[src/rtl/mem_access_ctrl.sv]
// Initiator-side controller for the 16x8 data memory: single writes and 1..16 beat
// burst reads, one response beat per read address with at most one beat outstanding.
module mem_access_ctrl #(
    parameter int ADDR_W = 4,
    parameter int DATA_W = 8,
    parameter int RD_LAT = 1
) (
    input  logic              clk,
    input  logic              rst,
    input  logic              req_valid,
    output logic              req_ready,
    input  logic              req_we,
    input  logic [ADDR_W-1:0] req_addr,
    input  logic [DATA_W-1:0] req_wdata,
    input  logic [3:0]        req_len,
    output logic              rsp_valid,
    input  logic              rsp_ready,
    output logic [ADDR_W-1:0] rsp_addr,
    output logic [DATA_W-1:0] rsp_data,
    output logic              busy,
    output logic              mem_w,
    output logic              mem_r,
    output logic [ADDR_W-1:0] mem_address,
    output logic [DATA_W-1:0] mem_dataIn,
    input  logic [DATA_W-1:0] mem_dataOut
);

    typedef enum logic [2:0] {IDLE, WRITE, READ, WAIT, RESP} state_t;

    localparam int LAT_W = 2;

    state_t            state_reg, state_next;
    logic [ADDR_W-1:0] cur_addr_reg;
    logic [DATA_W-1:0] wdata_reg;
    logic [3:0]        beats_left_reg;
    logic [LAT_W-1:0]  lat_cnt_reg;
    logic [ADDR_W-1:0] rsp_addr_reg;
    logic [DATA_W-1:0] rsp_data_reg;

    // The address/data pins are the working registers themselves, so they hold between accesses.
    assign mem_address = cur_addr_reg;
    assign mem_dataIn  = wdata_reg;
    assign rsp_addr    = rsp_addr_reg;
    assign rsp_data    = rsp_data_reg;

    always_comb begin
        state_next = state_reg;
        req_ready  = 1'b0;
        mem_w      = 1'b0;
        mem_r      = 1'b0;
        rsp_valid  = 1'b0;
        busy       = (state_reg != IDLE);
        case (state_reg)
            IDLE: begin
                req_ready = !rst;
                if (req_valid) begin
                    state_next = req_we ? WRITE : READ;
                end
            end
            WRITE: begin
                mem_w      = 1'b1;
                state_next = IDLE;
            end
            READ: begin
                mem_r      = 1'b1;
                state_next = WAIT;
            end
            WAIT: begin
                if (lat_cnt_reg == '0) begin
                    state_next = RESP;
                end
            end
            RESP: begin
                rsp_valid = 1'b1;
                if (rsp_ready) begin
                    state_next = (beats_left_reg == 4'd0) ? IDLE : READ;
                end
            end
            default: state_next = IDLE;
        endcase
    end

    always_ff @(posedge clk or posedge rst) begin
        if (rst) begin
            state_reg      <= IDLE;
            cur_addr_reg   <= '0;
            wdata_reg      <= '0;
            beats_left_reg <= '0;
            lat_cnt_reg    <= '0;
            rsp_addr_reg   <= '0;
            rsp_data_reg   <= '0;
        end else begin
            state_reg <= state_next;
            case (state_reg)
                IDLE: begin
                    if (req_valid) begin
                        cur_addr_reg   <= req_addr;
                        beats_left_reg <= req_len;
                        // Write data only moves on writes so mem_dataIn stays quiet during reads.
                        if (req_we) begin
                            wdata_reg <= req_wdata;
                        end
                    end
                end
                READ: begin
                    lat_cnt_reg <= LAT_W'(RD_LAT - 1);
                end
                WAIT: begin
                    if (lat_cnt_reg == '0) begin
                        rsp_data_reg <= mem_dataOut;
                        rsp_addr_reg <= cur_addr_reg;
                    end else begin
                        lat_cnt_reg <= lat_cnt_reg - 1'b1;
                    end
                end
                RESP: begin
                    if (rsp_ready && beats_left_reg != 4'd0) begin
                        cur_addr_reg   <= cur_addr_reg + 1'b1;
                        beats_left_reg <= beats_left_reg - 1'b1;
                    end
                end
                default: ;
            endcase
        end
    end

endmodule
[config.mk]
export PLATFORM = ihp-sg13g2
export DESIGN_NAME = mem_access_ctrl
export DESIGN_NICKNAME = d
export VERILOG_FILES = /design/src/rtl/mem_access_ctrl.sv
export SDC_FILE = /design/constraint.sdc
export NUM_CORES = 1
export LEC_CHECK = 0
export ABC_CLOCK_PERIOD_IN_PS = 2500
export BUFFER_PORTS_ARGS = -buffer_cell sg13g2_buf_2
export CAP_MARGIN = 30
export CELL_PAD_IN_SITES_DETAIL_PLACEMENT = 1
export CELL_PAD_IN_SITES_GLOBAL_PLACEMENT = 2
export CORE_UTILIZATION = 30
export DETAILED_ROUTE_END_ITERATION = 7
export HOLD_SLACK_MARGIN = 0.12
export PLACE_DENSITY_LB_ADDON = 0.1
export REMOVE_ABC_BUFFERS = 1
export SYNTH_ARGS = -nofsm -noshare
export SYNTH_HDL_FRONTEND = slang
export SYNTH_SLANG_ARGS = --single-unit
[constraint.sdc]
create_clock -name clk -period 2.5 [get_ports clk]
set_clock_uncertainty 0.2 [all_clocks]
set_input_delay 0.125 -clock clk [delete_from_list [all_inputs] [get_ports clk]]
set_output_delay 0.125 -clock clk [all_outputs]
set_load 0.05 [all_outputs]
# Yosys cells after proc, flatten, opt, wreduce, memory -nomap -nowiden
# Index checks and enable logic that the tools add are counted.
# Widths: inputs -> output; s select.
classes:
  muxes: 18
  shifts: 0
  eq_ne: 9
  addsub: 3
  n_bitwise: 0
  div_mod_pow: 0
  n_mul: 0
  reduce_logical: 14
  magnitude_cmp: 0
op_table:
  columns: ["op", "count"]
  rows:
  - ["$mux 4", 4]
  - ["$pmux 4 s2", 2]
  - ["$pmux 3 s4", 1]
  - ["$ne 2x2->1 const B", 5]
  - ["$mux 3", 3]
  - ["$reduce_and 3->1", 3]
  - ["$eq 3x2->1 const B", 2]
  - ["$mux 2", 3]
  - ["$add 4x1->4 const B", 1]
  - ["$logic_not 4->1", 1]
  - ["$mux 1", 4]
  - ["$pmux 2 s2", 1]
  - ["$reduce_and 2->1", 2]
  - ["$reduce_bool 2->1", 2]
  - ["$reduce_bool 4->1", 1]
  - ["$sub 4x1->4 const B", 1]
  - ["$eq 3x1->1 const B", 1]
  - ["$eq 3x3->1 const B", 1]
  - ["$logic_not 3->1", 1]
  - ["$reduce_bool 3->1", 1]
  - ["$logic_not 2->1", 1]
  - ["$sub 2x1->2 const B", 1]
  - ["$logic_and 1x1->1", 1]
  - ["$logic_not 1->1", 1]
totals:
  word_cells: 51
  latchBits: 0
  input_bits: 29
  output_inout_bits: 29
  reg_bits: 33
  n_memories: 0
  ramBits: 0
  mem_bits_ro: 0

# Longest topological paths before layout
# Gate-level depths: netlist of run 1.
depth:
  word_depth: 4
  mapped_depth: 6
  mapped_depth_nobuf: 4

# Least setup slack after synthesis of run 1
# No wires, ideal clock.
synth_timing:
  path_type: "reg-to-output"
  startpoint: "register state_reg[0]"
  endpoint: "output port req_ready"
  required_time_ps: 2175
  n_path_buf: 1
  setup_slack_ps: 1052
  t_arrival_ps: 1123
  path_stages_with_launch: 5
  cell_sequence: "dfrbpq_1 > buf_8 > nor2_2 > nand2b_1 > nor2_1"
synth_via:
  elab_chain_cells: 2
synth_lines:
  columns: ["item", "line", "text"]
  rows:
  - ["start, declared", "32", "state_t state_reg, state_next;"]
  - ["start signal, assigned", "93", "state_reg <= state_next;"]
  - ["$logic_not 3->1", "53", "case (state_reg)"]
  - ["$mux 1", "53", null]
  - ["end, declared", "11", "output logic req_ready,"]
# Every way passes these cells.

# Worst setup path after layout of run 1
layout_timing:
  startpoint: "register state_reg[2]"
  endpoint: "register wdata_reg[0], in the netlist mem_dataIn[0]"
layout_via:
  elab_chain_cells: 2
layout_lines:
  columns: ["item", "line", "text"]
  rows:
  - ["$logic_not 3->1", "94", "case (state_reg)"]
  - ["$reduce_and 3->1 (no line)", null, null]
  - ["end signal, assigned", "101", "wdata_reg <= req_wdata;"]
  - ["end, declared", "34", "logic [DATA_W-1:0] wdata_reg;"]
# Every way passes these cells.
# A chain may end at the register's enable or synchronous reset.

==> summary.txt, run 1 <==
Worst setup path
  • Most Frequent Cell on Critical Path: buf_1
  • Max incr delay on CP: 390 ps
  • Reg2reg setup slack: ~520 ps
  • Worst Path Arrival: ~1900 ps
  • Crit-path max FO: 8
  • Critical path destination: mem_dataIn[0]
  • Crit path depth: 7
  • Critical path, cell by cell: buf_1, buf_1, nor2b_1, and2_1, nand2_2, mux2_1, dlygate4sd3_1
  • CP max stage cell: dlygate4sd3_1
  • Critical Path End Type: flip-flop
  • Crit Reg-Reg Endpoint: mem_dataIn[0]
  • R2R depth: 7
  • CP Class: reg2reg
  • Setup crit start kind: flip-flop
  • Required time of the critical path: ~2400 ps
  • Critical Path Source: state_reg[2]
  • Top Family by Delay on Critical Path: buffers and inverters
  • WP buf/inv: 3
  • Reg-to-Reg Start: state_reg[2]

Place
  • Gpl congestion: just under 0.5
  • Placement Setup Slack: between 800 and 900 ps
  • Hpwl dp: between 5000 and 6000 um
  • PortBufs: 57

Cells and area
  • Area Overhead vs Synth: 47.8%
  • # diodes: 0
  • Layout Utilization: 0.457
  • Fraction of layout cells with a size suffix above 1: 0.270
  • Final nets: 283

Pwr
  • Internal: 1650 uW
  • P_sw: roughly 890 uW
  • Pleak: 0.316 uW
  • Sequential share of power: 0.453
  • Peak supply drop: between 0.002 and 0.003 V
  • PD cells: between 600 and 700 mW/mm2
  • Clock power share: 0.110
  • Switch share: 0.352
  • Combinational share of power: 0.436

Timing
  • Post-route setup slack: around 520 ps
  • Final Hold Fails: 0
  • Period utilization: 0.791
  • Max frequency: roughly 500 MHz
  • Worst slew margin: 0.892
  • Slew Limit Fails: 0
  • Max-fanout violation count: 0
  • Slew @ Worst Pin: about 270 ps
  • Final setup vio count: 0
  • Final min period: 1980 ps
  • Setup_tns: 0 ps
  • RSZ-0062 raised after global routing: no

Hold path
  • Hold_sp: beats_left_reg[2]
  • HP Class: reg2reg

Synthesis
  • Ranking of synthesized cells by area: dfrbpq_1 (57%), mux2_1 (14%), o21ai_1 (2.9%)
  • Cell count after synthesis: ~140
  • Xor/xnor share of the synthesized area: 0
  • Simple-gate area share of the yosys netlist: 0.160
  • Compound-gate portion of the synthesized area: 0.0829
  • Multiplexer area fraction after synthesis: 0.135
  • Avg Synthesized Cell Area: 20.3 um2
  • Synth top area share: 0.573
  • Prevailing post-synth register cell: dfrbpq_1
  • Post-synthesis cell type count: 30
  • Sequential element share of the synthesized area: 0.573
  • Flops & latches, synth: 33
  • Largest family of logic cells by synthesized area: simple AND/OR/NAND/NOR gates
  • Synth warn: 1
  • Mapped Area: ~0.0028 mm2
  • Area leader, netlist: dfrbpq_1

Die
  • Initial Util: 0.309
  • Total die area: around 0.017 mm2
  • Boundary Pins: slightly below 60
  • Die Height: 132 um
  • Core ar.: around 0.0091 mm2
  • Die Width: 132 um
  • Tapcells: 0
  • Placement row count: 25

Flow run
  • Max Cap Violations: 0

Detailed routing
  • Antenna-violating nets left: 0
  • Routed WL: around 6900 um
  • DRC: 0
  • Vias per cell: 5.36
  • DRT iter0 DRCs: between 50 and 60
  • Drt first pass iters: 4
  • Vias: between 1000 and 1500
  • WL per Instance: around 27 um

GRT
  • Largest net degree at the start of global routing: 9
  • Total GRT Usage: 0.0570
  • Vias in the first global route: between 1500 and 2000
  • Initial antenna violation count: 0
  • Gr ovfl total: 0
  • First-pass GRT wire length: ~11000 um

CTS
  • Clk buf depth: 2
  • PostCTS Resize Cnt: 0
  • # hold bufs at CTS: 40
  • Worst skew pair latency: about 220 ps
  • H-tree levels: 3
  • Setup Buffers After CTS: 0
  • CTS tree: built
  • CTS buffer count: 9
  • Clock net sink count: 33
  • Reg clk slew, reported paths: roughly 50 ps
  • Clock Root Buffer: buf_4

Status
  • Status: finished, final reports clean
## metrics by stage
step,hold WS (ps),instance area [um2],cells,total power [uW]
after global routing,133,4170,259,2680
after floorplan,35.1,2740,134,1820
after detailed placement,109,3350,203,2140
after global placement,106,3350,203,2120
after CTS,121,4170,259,2560
final,118,4170,259,2540
## cell type report
type                            instances  area (um2)
Clock buffer                            9         131
Fill cell                             626        4950
Sequential cell                        33        1620
Inverter                               11        59.9
Multi-Input combinational cell         90        1070
Timing Repair Buffer                  109        1260
Clock inverter                          7        38.1
## cell usage in the layout, fill, tap and decap left out
cell / count
nand4_1: 3
buf_4: 9
o21ai_1: 9
and2_1: 4
and3_1: 3
mux2_1: 21
and4_1: 1
nor3_2: 1
nand2_1: 6
nor2b_2: 1
a21oi_1: 4
or2_1: 1
nor2b_1: 5
nand2_2: 1
nand2b_1: 3
a221oi_1: 4
nand3_1: 1
buf_1: 12
nor2_2: 1
or4_1: 1
or3_1: 1
nand3b_1: 1
a21o_1: 2
nor3_1: 6
nor2_1: 7
inv_1: 18
a22oi_1: 3
dfrbpq_1: 33
dlygate4sd3_1: 40
buf_2: 57
## power groups by stage
| stage | logic [uW] | registers [uW] | clock network, uW |
|---|---|---|---|
| 2_1_floorplan | 351 | 1460 | 0 |
| 3_3_place_gp | 965 | 1160 | 0 |
| 3_5_place_dp | 974 | 1160 | 0 |
| 4_1_cts | 1120 | 1150 | 287 |
| 5_1_grt | 1190 | 1180 | 312 |
| 6_report | 1110 | 1150 | 280 |
## logic make-up after synthesis
logic type      after synthesis
simple gates                 47
flops                        33
compound gates               22
mux                          21
buf+inv                      16
## synthesized netlist by cell type, types with 4 or more instances
master / count
a21oi_1: 4
a221oi_1: 4
and2_1: 4
dfrbpq_1: 33
inv_1: 11
mux2_1: 21
nand2_1: 6
nor2_1: 7
nor2b_1: 5
nor3_1: 6
o21ai_1: 9
## routing by layer
metal	vias to the layer above	global-route usage	routed length (um)
Metal1	749	-	-
Metal5	-	0	0
Metal3	6	0.0888	3060
Metal2	633	0.146	3830
Metal4	0	0	29
## worst min-delay path by stage
stage | to | slack [ps] | depth (start not counted)
CTS | lat_cnt_reg[1] | 120 | 1
global placement | lat_cnt_reg[1] | 110 | 1
global route | lat_cnt_reg[1] | 130 | 1
detailed placement | rsp_addr[3] | 110 | 1
floorplan | beats_left_reg[3] | 40 | 2
finish | beats_left_reg[2] | 120 | 2
## tightest hold or removal path, cell delays in order (launching register included)
cell and delay, ps:
dfrbpq_1 190, inv_1 40, a21oi_1 60
Note: power is estimated with default switching activity, not from simulation.
==> run 2, diff against run 1 <==
- ABC_CLOCK_PERIOD_IN_PS: 2500 -> 1600
- clock period: 2.5 -> 1.6 ns (I/O delays scaled with it)
==> summary.txt, run 2 (synthesis results as in run 1) <==
Timing
  • Slew Limit Fails: 0 (unchanged)
  • Max frequency: 670 MHz (+33%)
  • Slew @ Worst Pin: 235 ps (-34.4 ps)
  • Final setup vio count: 0 (unchanged)
  • Period utilization: 0.933 (+0.141)
  • RSZ-0062 raised after global routing: no
  • Max-fanout violation count: 0 (unchanged)
  • Final min period: 1490 ps (-486 ps)
  • Setup_tns: 0 ps (unchanged)
  • Worst slew margin: 0.906 (+0.0137)
  • Post-route setup slack: 108 ps (-414 ps)
  • Final Hold Fails: 0 (unchanged)

Place
  • DP Area: 0.00337 mm2 (+0.65%)
  • Gpl congestion: 0.484 (-1.1%)
  • PortBufs: 57 (unchanged)
  • Placement Setup Slack: 183 ps (-675 ps)
  • Hpwl dp: 5020 um (-0.78%)

Cells and area
  • # diodes: 0 (unchanged)
  • Area of the multi-input gates: 0.00107 mm2 (unchanged)
  • Final nets: 279 (-1.4%)
  • Final instance area: 0.00408 mm2 (-2.2%)
  • Commonest cells after routing, fill and taps aside: buf_2 (57), dfrbpq_1 (33), dlygate4sd3_1 (33), mux2_1 (21), inv_1 (18)
  • Layout Utilization: 0.447 (-0.0101)
  • Area Overhead vs Synth: 44.5%
  • Sequential cell area: 0.00162 mm2 (unchanged)
  • # fillers: 620 (-0.96%)
  • Most common cell after layout, fill and taps aside: buf_2
  • Fraction of layout cells with a size suffix above 1: 0.275 (+0.00424)

Detailed routing
  • DRT iter0 DRCs: 76 (+43%)
  • DRC: 0 (unchanged)
  • Vias per cell: 5.32 (-0.70%)
  • Antenna-violating nets left: 0 (unchanged)
  • WL per Instance: 25.3 um (-5.4%)
  • Drt first pass iters: 4 (unchanged)
  • Routed WL: 6450 um (-6.8%)
  • Vias: 1357 (-2.2%)

CTS
  • Setup Buffers After CTS: 0 (unchanged)
  • # hold bufs at CTS: 33 (-18%)
  • CTS buffer count: 9 (unchanged)
  • Reg clk slew, reported paths: 40 ps (about the same)
  • PostCTS Resize Cnt: 0 (unchanged)
  • H-tree levels: 3 (unchanged)
  • Clock Root Buffer: buf_4
  • Clock net sink count: 33 (unchanged)
  • Clk buf depth: 2 (unchanged)
  • CTS tree: built
  • Worst skew pair latency: 220 ps (about the same)

GRT
  • Largest net degree at the start of global routing: 9 (unchanged)
  • First-pass GRT wire length: 10100 um (-6.9%)
  • Total GRT Usage: 0.0533 (-0.00368)
  • Vias in the first global route: 1558 (-2.4%)
  • Initial antenna violation count: 0 (unchanged)
  • Gr ovfl total: 0 (unchanged)

Worst setup path
  • Required time of the critical path: 1510 ps (-890 ps)
  • Critical path, cell by cell: or4_1, and3_1, nor3_1, a221oi_1, dlygate4sd3_1
  • Critical Path End Type: flip-flop
  • Setup crit start kind: flip-flop
  • WP buf/inv: 1 (-2)
  • CP Class: reg2reg
  • Worst Path Arrival: 1400 ps (-480 ps)
  • Top Family by Delay on Critical Path: simple AND/OR/NAND/NOR gates
  • Max incr delay on CP: 400 ps (about the same)
  • CP max stage cell: dlygate4sd3_1
  • Crit-path max FO: 6 (-2)

Hold path
  • HP Class: reg2reg

Die
  • Total die area: 0.0174 mm2 (unchanged)
  • Placement row count: 25 (unchanged)
  • Tapcells: 0 (unchanged)
  • Core ar.: 0.00912 mm2 (unchanged)
  • Die Width: 132 um (unchanged)
  • Initial Util: 0.309 (unchanged)
  • Boundary Pins: 58 (unchanged)
  • Die Height: 132 um (unchanged)

Pwr
  • Peak supply drop: 0.00425 V (+51%)
  • PD cells: 936 mW/mm2 (+54%)
  • Tot Pwr: 3820 uW (+50%)
  • Pleak: 0.322 uW (+2.0%)

Flow run
  • Max Cap Violations: 0 (unchanged)

Status
  • Status: finished, final reports clean
## run 2: cell count changes in the layout (fill, tap and decap cells not counted)
cell | before | now
dlygate4sd3_1 | 40 | 33
buf_1 | 12 | 15
## run 2: layout make-up
type	count	area share
Multi-Input combinational cell	90	0.262
Sequential cell	33	0.397
Timing Repair Buffer	105	0.286
Clock buffer	9	0.0320
Clock inverter	7	0.00935
Inverter	11	0.0147
## run 2: power breakdown
group | total [uW] | internal (uW) | switching [uW]
Combinational | 1600 | 612 | 985
Clock | 420 | 219 | 201
Sequential | 1800 | 1630 | 165
Total | 3820 | 2460 | 1350
## run 2: final timing paths
check                                  start                 to  slack [ps]  cells after the start
setup / recovery           beats_left_reg[0]  beats_left_reg[0]         110                      5
hold / removal                 mem_dataIn[7]      mem_dataIn[7]         120                      1
setup reg to reg           beats_left_reg[0]  beats_left_reg[0]         110                      5
hold reg to reg                mem_dataIn[7]      mem_dataIn[7]         120                      1
max in group asynchronous                rst        rsp_data[1]         430                      5
min in group asynchronous                rst       state_reg[2]         400                      3
## run 2: metal layers
| layer | wire, um | vias to the layer above | track usage | share of wire |
|---|---|---|---|---|
| Metal5 | 0 | - | 0 | 0 |
| Metal3 | 2840 | 8 | 0.0882 | 0.44 |
| Metal4 | 57 | 0 | 0 | 0.0088 |
| Metal1 | - | 746 | - | - |
| Metal2 | 3550 | 603 | 0.130 | 0.55 |
## run 2: per-stage QoR
stage          hold slack (ps)  cells
6_report                   117    255
5_1_grt                    125    255
4_1_cts                    122    255
3_5_place_dp              70.9    206
3_3_place_gp              69.7    206
2_1_floorplan            -9.95    134
==> run 3, diff against run 2 <==
- BUFFER_PORTS_ARGS: -buffer_cell sg13g2_buf_2 -> -buffer_cell sg13g2_buf_4
==> summary.txt, run 3 (synthesis results as in run 1) <==
Cells and area
  • Fraction of layout cells with a size suffix above 1: 0.278 (+0.00327)
  • Final nets: 276 (-1.1%)
  • Commonest cells after routing, fill and taps aside: buf_4 (66), dfrbpq_1 (33), dlygate4sd3_1 (30), mux2_1 (21), inv_1 (18)
  • Most common cell after layout, fill and taps aside: buf_4
  • Layout Utilization: 0.476 (+0.0287)
  • Area Overhead vs Synth: 53.8%
  • # diodes: 0 (unchanged)
  • Finished Layout Cells: 252 (-1.2%)

Place
  • Placed Cells: 206 (unchanged)
  • Hpwl dp: 5090 um (+1.5%)
  • PortBufs: 57 (unchanged)
  • Gpl congestion: 0.478 (-1.2%)

Worst setup path
  • Setup crit start kind: flip-flop
  • Required time of the critical path: 1510 ps (about the same)
  • Critical path, cell by cell: nor2_2, buf_1, nand2_1, o21ai_1, dlygate4sd3_1, a21oi_1
  • Crit-path max FO: 8 (+2)
  • Critical Path End Type: flip-flop
  • CP max stage cell: dlygate4sd3_1
  • WP buf/inv: 2 (+1)
  • Worst Path Arrival: 1410 ps (about the same)
  • Top Family by Delay on Critical Path: buffers and inverters
  • CP Class: reg2reg
  • Max incr delay on CP: 380 ps (-20 ps)

GRT
  • Largest net degree at the start of global routing: 9 (unchanged)
  • Vias in the first global route: 1590 (+2.1%)
  • Gr ovfl total: 0 (unchanged)
  • First-pass GRT wire length: 10500 um (+4.0%)
  • Initial antenna violation count: 0 (unchanged)
  • Total GRT Usage: 0.0558 (+0.00245)

Detailed routing
  • WL per Instance: 27.1 um (+7.0%)
  • DRC: 0 (unchanged)
  • Vias per cell: 5.52 (+3.7%)
  • Vias: 1391 (+2.5%)
  • DRT iter0 DRCs: 82 (+7.9%)
  • Routed WL: 6820 um (+5.7%)
  • Drt first pass iters: 4 (unchanged)
  • Antenna-violating nets left: 0 (unchanged)

Status
  • Status: finished, final reports clean

CTS
  • Worst skew pair latency: 230 ps (about the same)
  • H-tree levels: 3 (unchanged)
  • CTS tree: built
  • Setup Buffers After CTS: 0 (unchanged)
  • CTS buffer count: 9 (unchanged)
  • PostCTS Resize Cnt: 0 (unchanged)
  • Clock net sink count: 33 (unchanged)
  • # hold bufs at CTS: 30 (-9.1%)
  • Clock Root Buffer: buf_4
  • Reg clk slew, reported paths: 40 ps (about the same)
  • Clk buf depth: 2 (unchanged)

Timing
  • Period utilization: 0.940 (+0.00723)
  • Final min period: 1500 ps (+11.6 ps)
  • RSZ-0062 raised after global routing: no
  • Setup_tns: 0 ps (unchanged)
  • Final setup vio count: 0 (unchanged)
  • Final Hold Fails: 0 (unchanged)
  • Slew @ Worst Pin: 225 ps (-10.2 ps)
  • Max frequency: 665 MHz (-0.77%)
  • Worst slew margin: 0.910 (+0.00407)
  • Max-fanout violation count: 0 (unchanged)
  • Slew Limit Fails: 0 (unchanged)

Die
  • Die Width: 132 um (unchanged)
  • Core ar.: 0.00912 mm2 (unchanged)
  • Initial Util: 0.309 (unchanged)
  • Tapcells: 0 (unchanged)
  • Total die area: 0.0174 mm2 (unchanged)
  • Boundary Pins: 58 (unchanged)
  • Placement row count: 25 (unchanged)
  • Die Height: 132 um (unchanged)

Pwr
  • Pleak: 0.317 uW (-1.8%)
  • PD cells: 921 mW/mm2 (-1.6%)
  • Peak supply drop: 0.00580 V (+36%)

Hold path
  • HP Class: reg2reg

Flow run
  • Max Cap Violations: 0 (unchanged)
==> run 3: changes by cell type in the layout (fill, tap and decap cells not counted) <==
| cell | change |
|---|---|
| buf_2 | -57 |
| dlygate4sd3_1 | -3 |
| buf_4 | +57 |
==> run 3: power breakdown <==
group          switching, uW  internal, uW
clock network            213           219
registers                187          1630
logic                   1000           740
total                   1400          2590
==> run 3: final timing paths <==
kind                           startpoint                end  slack [ps]  depth (start not counted)
max in group asynchronous             rst        rsp_data[1]         430                          5
setup reg to reg             state_reg[1]  beats_left_reg[2]         100                          6
setup / recovery             state_reg[1]  beats_left_reg[2]         100                          6
hold reg to reg            lat_cnt_reg[1]     lat_cnt_reg[1]         120                          1
min in group asynchronous             rst       state_reg[1]         360                          3
hold / removal             lat_cnt_reg[1]     lat_cnt_reg[1]         120                          1
==> run 3: area by class of cell <==
type / instances / area, um2
multi-input cells: 90 / 1070
fillers: 594 / 4780
clock buffers: 9 / 131
clock inverters: 7 / 38.1
repair buffers: 102 / 1430
inverters: 11 / 59.9
flip-flops and latches: 33 / 1620
==> run 3: metrics by stage <==
stage	setup WS (ps)	total power [uW]	area [um2]	hold slack, ps
global route	36.1	4180	4340	136
global placement	257	3490	3680	61.8
floorplan	199	2840	2740	-9.95
finish	96.0	3990	4340	117
detailed placement	199	3520	3680	67.9
CTS	116	4020	4340	123
==> run 3: worst register-to-register path, stage by stage (launching register included) <==
cell           delay [ps]
dfrbpq_1              250
nor2_2                140
buf_1                 160
nand2_1               120
o21ai_1               100
dlygate4sd3_1         380
a21oi_1                30
==> run 3: per-layer routing <==
| metal | global-route usage | vias up | share of wire | wire length, um |
|---|---|---|---|---|
| Metal1 | - | 735 | - | - |
| Metal2 | 0.142 | 650 | 0.56 | 3810 |
| Metal3 | 0.0876 | 6 | 0.44 | 2980 |
| Metal4 | 0 | 0 | 0.0038 | 26 |
| Metal5 | 0 | - | 0 | 0 |
